File: config.mk
export PLATFORM = asap7
export DESIGN_NAME = uart_tx_arbiter
export DESIGN_NICKNAME = d
export VERILOG_FILES = /design/src/rtl/uart_tx_arbiter.sv
export SDC_FILE = /design/constraint.sdc
export NUM_CORES = 1
export LEC_CHECK = 0
export BUFFER_PORTS_ARGS = -buffer_cell BUFx2_ASAP7_75t_R
export CORE_MARGIN = 1
export CORE_UTILIZATION = 51
export CORNER = WC
export DETAILED_ROUTE_END_ITERATION = 10
export GPL_TIMING_DRIVEN = 0
export PLACE_DENSITY = 0.8
export SKIP_CTS_REPAIR_TIMING = 1
export SYNTH_ARGS = -nofsm -noshare
export SYNTH_HDL_FRONTEND = slang
export SYNTH_SLANG_ARGS = --single-unit
File: constraint.sdc
# times in ps, capacitances in fF
create_clock -name clk -period 445 [get_ports clk]
set_input_delay 44.5 -clock clk [delete_from_list [all_inputs] [get_ports clk]]
set_output_delay 44.5 -clock clk [all_outputs]
set_load 5 [all_outputs]
File: src/rtl/uart_tx_arbiter.sv
// uart_tx_arbiter: shares one uart_tx transmitter between NUM_REQ byte
// producers. Requesters hand over bytes through valid/ready handshakes; the
// arbiter launches one frame at a time and counts baud ticks so a new start
// is only issued after the frame plus an idle gap has gone out on the line.
// Build option: define UART_TX_ARB_PRIORITY_EN to replace round-robin with
// fixed priority (lowest valid index always wins).
module uart_tx_arbiter #(
    parameter int NUM_REQ     = 4,
    parameter int FRAME_TICKS = 11,
    parameter int GAP_TICKS   = 1
) (
    input  logic                       clk,
    input  logic                       reset,
    input  logic [NUM_REQ-1:0]         req_valid,
    input  logic [8*NUM_REQ-1:0]       req_data,
    input  logic [NUM_REQ-1:0]         req_psel,
    output logic [NUM_REQ-1:0]         req_ready,
    input  logic                       baud_tick,
    output logic                       start,
    output logic [7:0]                 data,
    output logic                       p_sel,
    output logic                       busy,
    output logic [$clog2(NUM_REQ)-1:0] grant_id,
    output logic                       frame_done
);

    localparam int ID_W      = $clog2(NUM_REQ);
    localparam int MAX_TICKS = (FRAME_TICKS > GAP_TICKS) ? FRAME_TICKS : GAP_TICKS;
    localparam int CNT_W     = $clog2(MAX_TICKS) + 1;
    localparam logic [CNT_W-1:0] FRAME_LAST = CNT_W'(FRAME_TICKS - 1);
    localparam logic [CNT_W-1:0] GAP_LAST   = CNT_W'((GAP_TICKS > 0) ? GAP_TICKS - 1 : 0);
    localparam logic [NUM_REQ-1:0] ONE_HOT0 = NUM_REQ'(1);

    typedef enum logic [1:0] {
        IDLE   = 2'd0,
        LAUNCH = 2'd1,
        FRAME  = 2'd2,
        GAP    = 2'd3
    } state_t;

    state_t            state, state_n;
    logic [CNT_W-1:0]  cnt, cnt_n;
    logic [ID_W-1:0]   rr_ptr, rr_ptr_n;
    logic [ID_W-1:0]   pick_idx;
    logic              pick_found;
    logic [7:0]        pick_data;
    logic              pick_psel;
    logic [7:0]        data_n;
    logic              p_sel_n;
    logic [ID_W-1:0]   grant_n;

    // Find the requester that would win arbitration this cycle.
    always_comb begin
        pick_found = 1'b0;
        pick_idx   = '0;
`ifdef UART_TX_ARB_PRIORITY_EN
        for (int i = NUM_REQ - 1; i >= 0; i--) begin
            if (req_valid[ID_W'(i)]) begin
                pick_found = 1'b1;
                pick_idx   = ID_W'(i);
            end
        end
`else
        for (int k = NUM_REQ; k >= 1; k--) begin
            logic [ID_W-1:0] cand;
            cand = ID_W'((int'(rr_ptr) + k) % NUM_REQ);
            if (req_valid[cand]) begin
                pick_found = 1'b1;
                pick_idx   = cand;
            end
        end
`endif
    end

    // Select the byte and parity choice belonging to the winning requester.
    always_comb begin
        pick_data = 8'h00;
        pick_psel = 1'b0;
        for (int i = 0; i < NUM_REQ; i++) begin
            if (pick_idx == ID_W'(i)) begin
                pick_data = req_data[8*i +: 8];
                pick_psel = req_psel[i];
            end
        end
    end

    // Next-state logic and the combinational handshake/strobe outputs.
    always_comb begin
        state_n    = state;
        cnt_n      = cnt;
        rr_ptr_n   = rr_ptr;
        data_n     = data;
        p_sel_n    = p_sel;
        grant_n    = grant_id;
        req_ready  = '0;
        start      = 1'b0;
        frame_done = 1'b0;
        busy       = (state != IDLE);
        case (state)
            IDLE: begin
                if (pick_found) begin
                    req_ready = ONE_HOT0 << pick_idx;
                    data_n    = pick_data;
                    p_sel_n   = pick_psel;
                    grant_n   = pick_idx;
                    rr_ptr_n  = pick_idx;
                    state_n   = LAUNCH;
                end
            end
            LAUNCH: begin
                start = 1'b1;
                if (baud_tick) begin
                    cnt_n   = '0;
                    state_n = FRAME;
                end
            end
            FRAME: begin
                if (baud_tick) begin
                    if (cnt == FRAME_LAST) begin
                        frame_done = 1'b1;
                        cnt_n      = '0;
                        state_n    = (GAP_TICKS == 0) ? IDLE : GAP;
                    end else begin
                        cnt_n = cnt + CNT_W'(1);
                    end
                end
            end
            GAP: begin
                if (baud_tick) begin
                    if (cnt == GAP_LAST) begin
                        cnt_n   = '0;
                        state_n = IDLE;
                    end else begin
                        cnt_n = cnt + CNT_W'(1);
                    end
                end
            end
            default: state_n = IDLE;
        endcase
    end

    // State, counter, pointer and the per-frame held transmitter inputs.
    always_ff @(posedge clk) begin
        if (reset) begin
            state    <= IDLE;
            cnt      <= '0;
            rr_ptr   <= ID_W'(NUM_REQ - 1);
            data     <= 8'h00;
            p_sel    <= 1'b0;
            grant_id <= '0;
        end else begin
            state    <= state_n;
            cnt      <= cnt_n;
            rr_ptr   <= rr_ptr_n;
            data     <= data_n;
            p_sel    <= p_sel_n;
            grant_id <= grant_n;
        end
    end

endmodule

After elaboration in Yosys (flattened, before gate mapping) --
Cells that the tools add are included.
Word-level totals: register bits after elaboration 20, bits of input ports 43, output and inout bits 18, word-level logic and storage cells 80
Cells by class: add/subtract/negate cells 5, magnitude comparators 4, equality and inequality tests 13, shifts and indexed selects 1, multiplexer cells 43, reductions and logical operators 8
Operator list (number):
- 8-bit two-way mux | 4
- 5-bit two-way mux | 5
- 2-bit two-way mux | 10
- 1-bit two-way mux | 16
- 5-bit case mux with 3 select lines | 1
- 2-bit by 3-bit < comparator with 1-bit output, second input constant | 4
- 2-bit inequality test, second input constant | 6
- 1-bit binary-select mux with 2-bit select | 4
- 2-bit == test, second input constant | 4
- 4-bit two-way mux | 2
- 2-bit case mux with 4 select lines | 1
- 6-bit AND reduction | 1
- 5-bit by 1-bit adder with 5-bit output, second input constant | 1
- 5-bit by 4-bit == test with 1-bit output, second input constant | 1
- 5-bit zero test | 1
- 2-bit by 1-bit adder with 2-bit output, second input constant | 2
- 2-bit adder, second input constant | 2
- 2-bit by 1-bit == test with 1-bit output, second input constant | 2
- 2-bit zero test | 2
- 4-bit AND reduction | 1
- 1-bit by 2-bit << shifter with 4-bit output, first input constant | 1
- 3-bit nonzero test | 1
- 2-bit AND reduction | 1
- 2-bit nonzero test | 1

Depth between registers and ports, before layout --
Gate-level depths: netlist of run 1.
depth after elaboration 12, gate-level depth with buffers 8

Worst setup path after synthesis of run 1 --
OpenSTA, ideal clock, no wires.
path kind reg2out, start point reg rr_ptr[0], end point out req_ready[1], data arrival time 378.3 ps, data required time 400.5 ps, path slack 22.2 ps, stages on the path, launching flop included 8, path through DFFHQNx1 NAND2x1 OA211x2 BUFx3 OAI21x1 BUFx2 OA211x2 BUFx2
Between the ends: cells in the longest elaborated chain, start to end 10, elaborated cells between the ends (all ways) 23, classes of those cells 4 x add/sub; 1 x shift; 18 x mux
RTL lines:
- start, declared | RTL line 43 | logic [ID_W-1:0] rr_ptr, rr_ptr_n;
- start signal, assigned | RTL line 147 | rr_ptr <= ID_W'(NUM_REQ - 1);
- start signal, assigned | RTL line 154 | rr_ptr <= rr_ptr_n;
- 2-bit by 1-bit adder with 2-bit output | RTL line 66 | cand = ID_W'((int'(rr_ptr) + k) % NUM_REQ);
- 1-bit binary-select mux with 2-bit select | RTL line 67 | if (req_valid[cand]) begin
- 1-bit two-way mux (implied by the code) | RTL line 67
- 2-bit two-way mux (4 in a row) | RTL line 67
- 1-bit by 2-bit << shifter with 4-bit output | RTL line 102 | req_ready = ONE_HOT0 << pick_idx;
- 4-bit two-way mux * | RTL line 101 | if (pick_found) begin
- 4-bit two-way mux * | RTL line 99 | case (state)
- end, declared | RTL line 17 | output logic [NUM_REQ-1:0] req_ready,
Mark *: on every way between the ends. The rest lies on a longest branch, timed or not. The select of a mux whose other input is x is not followed.

Worst setup path after layout of run 1 --
start point reg rr_ptr[1], end point out req_ready[0]
Same word-level chain as after synthesis.

==> reports/qor.csv, run 1 <==
metric,value,unit
run_status,"complete, but fails checks",
violated_checks,negative setup slack,
crit_path_start_kind,register,
finalSetupViolCount,6,
post_synth_xor_area_fraction,0.0226,
number_of_register_bits_inferred_by_synthesis,20,
numCtsBuffers,3,
main_combinational_cell_family_by_area_after_synthesis,compound AO/OA/AOI/OAI gates,
grt_overflow,0,
boundaryPins,61,
insertion_delay,72,ps
holdCritPathClass,in -> reg,
tritoncts,done,
mappedNetlistNets,222,
syn_area_per_cell,0.119,sq um
nets,298,
antenna_violating_nets_left,0,
min_period_over_period,1.06,
m2_track_usage_gr,0.195,
p_total,231,uW
die_w,8.46,um
synthArstFlopShare,0,
clkSinkCount,20,
vdd_ir_drop_max,3.21,mV
hpwl,387,um
detail_route.iter0.violations,25,
finClkSkew,8.32,ps
path_max_fanout,4,
timing_worst_setup_path_type,reg -> out,
die_height,8.46,um
seq_area_frac_synth,0.274,
cts.root.buffer_cell,BUFx2,
critPathCaptureType,primary output,
route.vias.total,1971,
use_m3,0.163,
core_region_area,39.9,sq um
slew_violations,0,
fmax,2110,MHz
yosysWarningCount,1,
synth-main-ff-cell,DFFHQNx1,
syn_area,21.3,sq um
synth_compound_gate_area_share,0.368,
cts.path.max_buffers,2,
worst_margin_slew,133,ps
antenna_cells_inserted,0,
globalRoutem4Util,0.0294,
worstPathRequired,401,ps
power_density,8110,mW/mm^2
vias_in_the_first_global_route,1793,
hold_viol,0,
grtUsageTotal,0.0892,
remaining_drc_errors,0,
maxSlewHeadroom,0.584,
data_arrival_time_of_the_worst_path,429,ps
port-buffer-count,60,
avgViaCountPerCell,6.57,
syn_inst,179,
clk_transition_reported_paths,61,ps
drt_pass_1_iters,2,
dp_worst_setup_slack,-29.9,ps
pin_count_of_the_biggest_net_entering_global_routing,13,
ctsHtreeMaxLevel,1,
cap_violations,0,
power_leakage,355,nW
global_route_wire_length_before_repair,790,um
grt_setup_unrepaired,true,
std_cell_rows,23,
drive_gt1_frac,0.642,
finalCriticalPeriod,474,ps
post_drt_wl_per_cell,1.75,um
grt_most_used_layer,M2,
yosys.cell_types.count,29,
flow.area_growth_from_synthesis,34.2,%
floorplan.initialDensity,0.533,
gpl.final_weighted_congestion,0.491,
dieArea,71.5,sq um
post_synth_and_or_nand_nor_area_fraction,0.189,
timing.final.ws_setup,-28.9,ps
wl,525,um
synth_fa_ha_area_frac,0,
worst paths after layout:
check	from	to	slack, ps	depth (start not counted)
max	rr_ptr[1]	req_ready[0]	-29	8
min	reset	grant_id[1]	12	3
max reg2reg	rr_ptr[0]	data[1]	-5	8
min reg2reg	grant_id[1]	grant_id[1]	101	2
cells by family (layout without fill, tap and decap cells):
group | after synthesis | in the layout
and+or+nand+nor | 43 | 43
DFF | 20 | 20
AOI/OAI and AO/OA | 68 | 68
xor gates and xnor gates | 3 | 3
buffers and inverters | 45 | 120
power breakdown:
group / switching, mW / total, mW / internal (mW)
sequential: 0.00512 / 0.0640 / 0.0588
combinational: 0.0717 / 0.147 / 0.0751
clock: 0.0141 / 0.0203 / 0.00625
total: 0.0909 / 0.231 / 0.140
synth_stat cells, types with 4 or more instances:
| cell | instances | area share |
|---|---|---|
| BUFx6f | 6 | 0.041 |
| AO221x1 | 7 | 0.048 |
| NAND2x1 | 5 | 0.021 |
| DFFHQNx1 | 20 | 0.27 |
| OAI21x1 | 4 | 0.022 |
| NOR2x1 | 6 | 0.025 |
| AND2x2 | 16 | 0.066 |
| AO21x1 | 12 | 0.049 |
| OA211x2 | 25 | 0.14 |
| BUFx2 | 13 | 0.045 |
| INVx1 | 22 | 0.045 |
| OA21x2 | 14 | 0.067 |
layout by cell type, fill, tap and decap left out, types with 2 or more instances in the layout:
| cell | synthesis | routed |
|---|---|---|
| AND2x4 | 0 | 2 |
| AO21x1 | 12 | 12 |
| AO221x1 | 7 | 7 |
| BUFx3 | 3 | 12 |
| OR3x1 | 3 | 3 |
| AND2x2 | 16 | 14 |
| AO221x2 | 2 | 2 |
| BUFx6f | 6 | 8 |
| NAND2x1 | 5 | 5 |
| OAI21x1 | 4 | 4 |
| AND4x1 | 2 | 2 |
| OA21x2 | 14 | 14 |
| DFFHQNx1 | 20 | 20 |
| XNOR2x2 | 3 | 3 |
| NOR2x1 | 6 | 5 |
| INVx1 | 22 | 22 |
| OA211x2 | 25 | 25 |
| BUFx2 | 13 | 76 |
| OR2x2 | 3 | 3 |
| AND3x1 | 3 | 3 |
per-layer routing:
layer	vias up	share of wire	routed length, um
M1	777	-	-
M2	1010	0.35	186
M3	144	0.45	236
M4	40	0.11	57
M5	0	0.086	45
M6	0	0	0
M7	-	0	0
through the flow:
stage	hold slack [ps]	area, sq um	utilization	TNS (ps)	std cells
2_1_floorplan	37.5	21.3	-	0	179
3_3_place_gp	76.5	27.0	0.676	-27.9	285
3_5_place_dp	77.4	27.0	0.676	-29.9	285
4_1_cts	-13.8	27.3	0.683	-301	289
5_1_grt	8.72	28.5	0.715	-200	300
6_report	12.2	28.5	0.715	-121	300
critical path: stages, from the launching register on:
cell      delay [ps]
DFFHQNx1          97
INVx1             27
OA211x2           62
BUFx6f            31
OAI21x1           31
BUFx6f            35
BUFx6f            24
NOR2x2            15
BUFx6f            36
final cells by class:
class,count,area [sq um]
Multi-Input combinational cell,114,12.5
Fill cell,226,11.4
Timing Repair Buffer,77,6.08
Sequential cell,20,5.83
Buffer,16,1.46
Tap cell,46,1.34
Inverter,23,1.02
Clock buffer,3,0.219
Clock inverter,1,0.0729
state kept, by name (all words and copies together) (netlist names):
| signal | count |
|---|---|
| cnt | 5 |
| data | 8 |
| grant_id | 2 |
| p_sel | 1 |
| rr_ptr | 2 |
| state | 2 |
(Power assumes the default switching activity.)
==> inputs of run 2 (changes only) <==
--- a/config.mk
+++ b/config.mk
@@ -5,13 +5,14 @@
 export SDC_FILE = /design/constraint.sdc
 export NUM_CORES = 1
 export LEC_CHECK = 0
+export ABC_AREA = 1
 export BUFFER_PORTS_ARGS = -buffer_cell BUFx2_ASAP7_75t_R
 export CORE_MARGIN = 1
 export CORE_UTILIZATION = 51
 export CORNER = WC
 export DETAILED_ROUTE_END_ITERATION = 10
 export GPL_TIMING_DRIVEN = 0
-export PLACE_DENSITY = 0.8
+export PLACE_DENSITY = 0.78
 export SKIP_CTS_REPAIR_TIMING = 1
 export SYNTH_ARGS = -nofsm -noshare
 export SYNTH_HDL_FRONTEND = slang
==> run 2 against run 1 <==
  * The run still ends with negative setup slack unresolved
  * Cell area grew 22%
  * Sequential share of layout area fell by 3.7 points
  * Non-clock buffer count is 3 higher
  * Global-route usage decreased by 1.6 points
  * Sequential cell count unchanged
  * Register-to-register slack worse by 110 ps
  * Via count is 8.2% higher
  * Combinational power grew to 2.6 times the previous value
  * Count of clock-buffer cells in the layout up 1
==> reports/qor.csv, run 2 <==
metric,value,unit
run_status,"complete, but fails checks",
violated_checks,negative setup slack,
syn_inst,242,
finalCriticalPeriod,591,ps
register_area,5.83,sq um
ctsHtreeMaxLevel,1,
hpwl,391,um
mappedNetlistNets,285,
registers.top_by_ff_count,data,
finalSetupViolCount,15,
tritoncts,done,
fmax,1690,MHz
vias_in_the_first_global_route,1974,
wl_m2,179,um
clkPwrFrac,0.045,
timing.final.ws_setup,-146,ps
worst_margin_slew,116,ps
syn_area_per_cell,0.105,sq um
slew_violations,0,
crit_path_top_delay_cell,DFFHQNx1,
finClkSkew,8.01,ps
seq_area_frac_synth,0.230,
pin_count_of_the_biggest_net_entering_global_routing,12,
detailroute.wirelength.m4,66,um
numCtsBuffers,3,
yosys.cell_types.count,27,
clk_transition_reported_paths,59,ps
drive_gt1_frac,0.395,
boundaryPins,61,
max_ffs_per_register,8,
gpl.final_weighted_congestion,0.523,
power.combinational.fraction,0.800,
critPathCaptureType,primary output,
avgViaCountPerCell,5.51,
cts.root.buffer_cell,BUFx2,
pwr-share-seq,0.154,
commonest_cells_after_routing_fill_and_taps_aside,"BUFx2 (85), INVx1 (58), NOR2x1 (41)",
cap_violations,0,
number_of_register_bits_inferred_by_synthesis,20,
max_stage_delay,115,ps
flow.area_growth_from_synthesis,37.4,%
path_max_fanout,8,
insertion_delay,70,ps
total_negative_slack_for_setup_checks,-1336,ps
switching_power,243,uW
vdd_ir_drop_max,4.21,mV
core_region_area,47.4,sq um
layout_commonest_cell,BUFx2,
synth_most_common_cell,INVx1,
power_density,13900,mW/mm^2
yosys.area.top_type_share,0.230,
hold-worst-slack,0.882,ps
data_arrival_time_of_the_worst_path,547,ps
maxSlewHeadroom,0.636,
netlist_top_cells_area,"DFFHQNx1 (23%), NOR2x1 (16%), INVx1 (10%), AOI21x1 (10%), NAND2x1 (5.9%)",
port-buffer-count,60,
netlist.top_cell.by_area,DFFHQNx1,
syn_area,25.3,sq um
cts.path.max_buffers,2,
drt_pass_1_iters,3,
min_period_over_period,1.33,
yosysWarningCount,1,
final_cells,387,
antenna_cells_inserted,0,
route.vias.total,2132,
power_leakage,406,nW
grtUsageTotal,0.0733,
switching_share,0.503,
footprint_of_the_multi_input_gates,16.5,sq um
post_drt_wl_per_cell,1.31,um
nets,381,
detail_route.iter0.violations,18,
clkSinkCount,20,
wl_m3,236,um
die_height,9.05,um
timing_worst_setup_path_type,reg -> out,
global_route_wire_length_before_repair,766,um
hold_viol,0,
fill_cells,235,
placedCellCount,352,
remaining_drc_errors,0,
holdCritPathClass,in -> reg,
timing.critical_path.cells,BUFx12 -> XNOR2x1 -> NOR2x2 -> NOR2x1 -> NAND2x1 -> AOI21x1 -> OAI21x1 -> NOR2x2 -> BUFx6f,
antenna_violating_nets_left,0,
dieArea,81.8,sq um
worstPathRequired,401,ps
layout_top_registers,"data: 8 flops, cnt: 5 flops",
synth-main-ff-cell,DFFHQNx1,
post_synth_most_frequent_cells,"INVx1 (59), NOR2x1 (46), AOI21x1 (22)",
wl,506,um
synthArstFlopShare,0,
path_common_cell,NOR2x2,
post-route-util,0.734,
floorplan.initialDensity,0.534,
dp_worst_setup_slack,-108,ps
die_w,9.05,um
std_cell_rows,25,
grt_setup_unrepaired,true,
intPower,239,uW
crit_path_start_kind,register,
grt_overflow,0,
[run 2: cell types whose count changed in the layout (fill, tap and decap cells not counted), moves of 11 or more]
cell     change
AOI21x1     +21
AND2x2      -11
INVx1       +36
NOR2x1      +36
OA211x2     -24
[run 2: layer usage]
layer,GRT usage,part of all wire,up-vias
M7,0,0,-
M5,0.0300,0.049,0
M2,0.144,0.35,1056
M1,-,-,929
M4,0.0443,0.13,29
M6,0,0,0
M3,0.141,0.47,118
[run 2: cells by family (layout without fill, tap and decap cells)]
| group | after synthesis | after routing | share of synthesized area |
|---|---|---|---|
| compound gates | 55 | 55 | 0.233 |
| flops | 20 | 20 | 0.230 |
| buf+inv | 68 | 163 | 0.138 |
| xor+xnor | 3 | 3 | 0.0196 |
| simple gates | 96 | 96 | 0.379 |
[run 2: layout make-up]
class | count | share of cell area
Buffer | 5 | 0.0163
Clock buffer | 4 | 0.00964
Multi-Input combinational cell | 154 | 0.473
Sequential cell | 20 | 0.168
Tap cell | 50 | 0.0419
Inverter | 63 | 0.0842
Timing Repair Buffer | 91 | 0.207
[run 2: worst paths after layout]
kind / start / to / slack, ps / cells past startpoint
hold / removal: req_data[16] / data[0] / 0.9 / 3
hold reg to reg: data[0] / data[0] / 98 / 2
setup / recovery: rr_ptr[0] / req_ready[3] / -146 / 9
setup reg to reg: rr_ptr[0] / data[5] / -111 / 12
[run 2: power groups by stage]
stage,Clock [mW],Combinational (mW),Sequential (mW)
detailed placement,0,0.321,0.0769
global placement,0,0.319,0.0766
global route,0.0230,0.401,0.0754
floorplan,0,0.274,0.0758
finish,0.0219,0.386,0.0744
CTS,0.0218,0.321,0.0749
[run 2: critical path: cells and delay by family (launching register included)]
kind                      cells  cell delay (ps)
AOI/OAI and AO/OA             2               95
buffers and inverters         2               96
xor gates and xnor gates      1               54
and+or+nand+nor               4              113
DFF                           1              115
[run 2: per-stage QoR]
step	power [mW]	instance area, sq um
2_1_floorplan	0.350	25.6
3_3_place_gp	0.395	31.4
3_5_place_dp	0.398	31.4
4_1_cts	0.418	31.8
5_1_grt	0.499	34.8
6_report	0.482	34.8
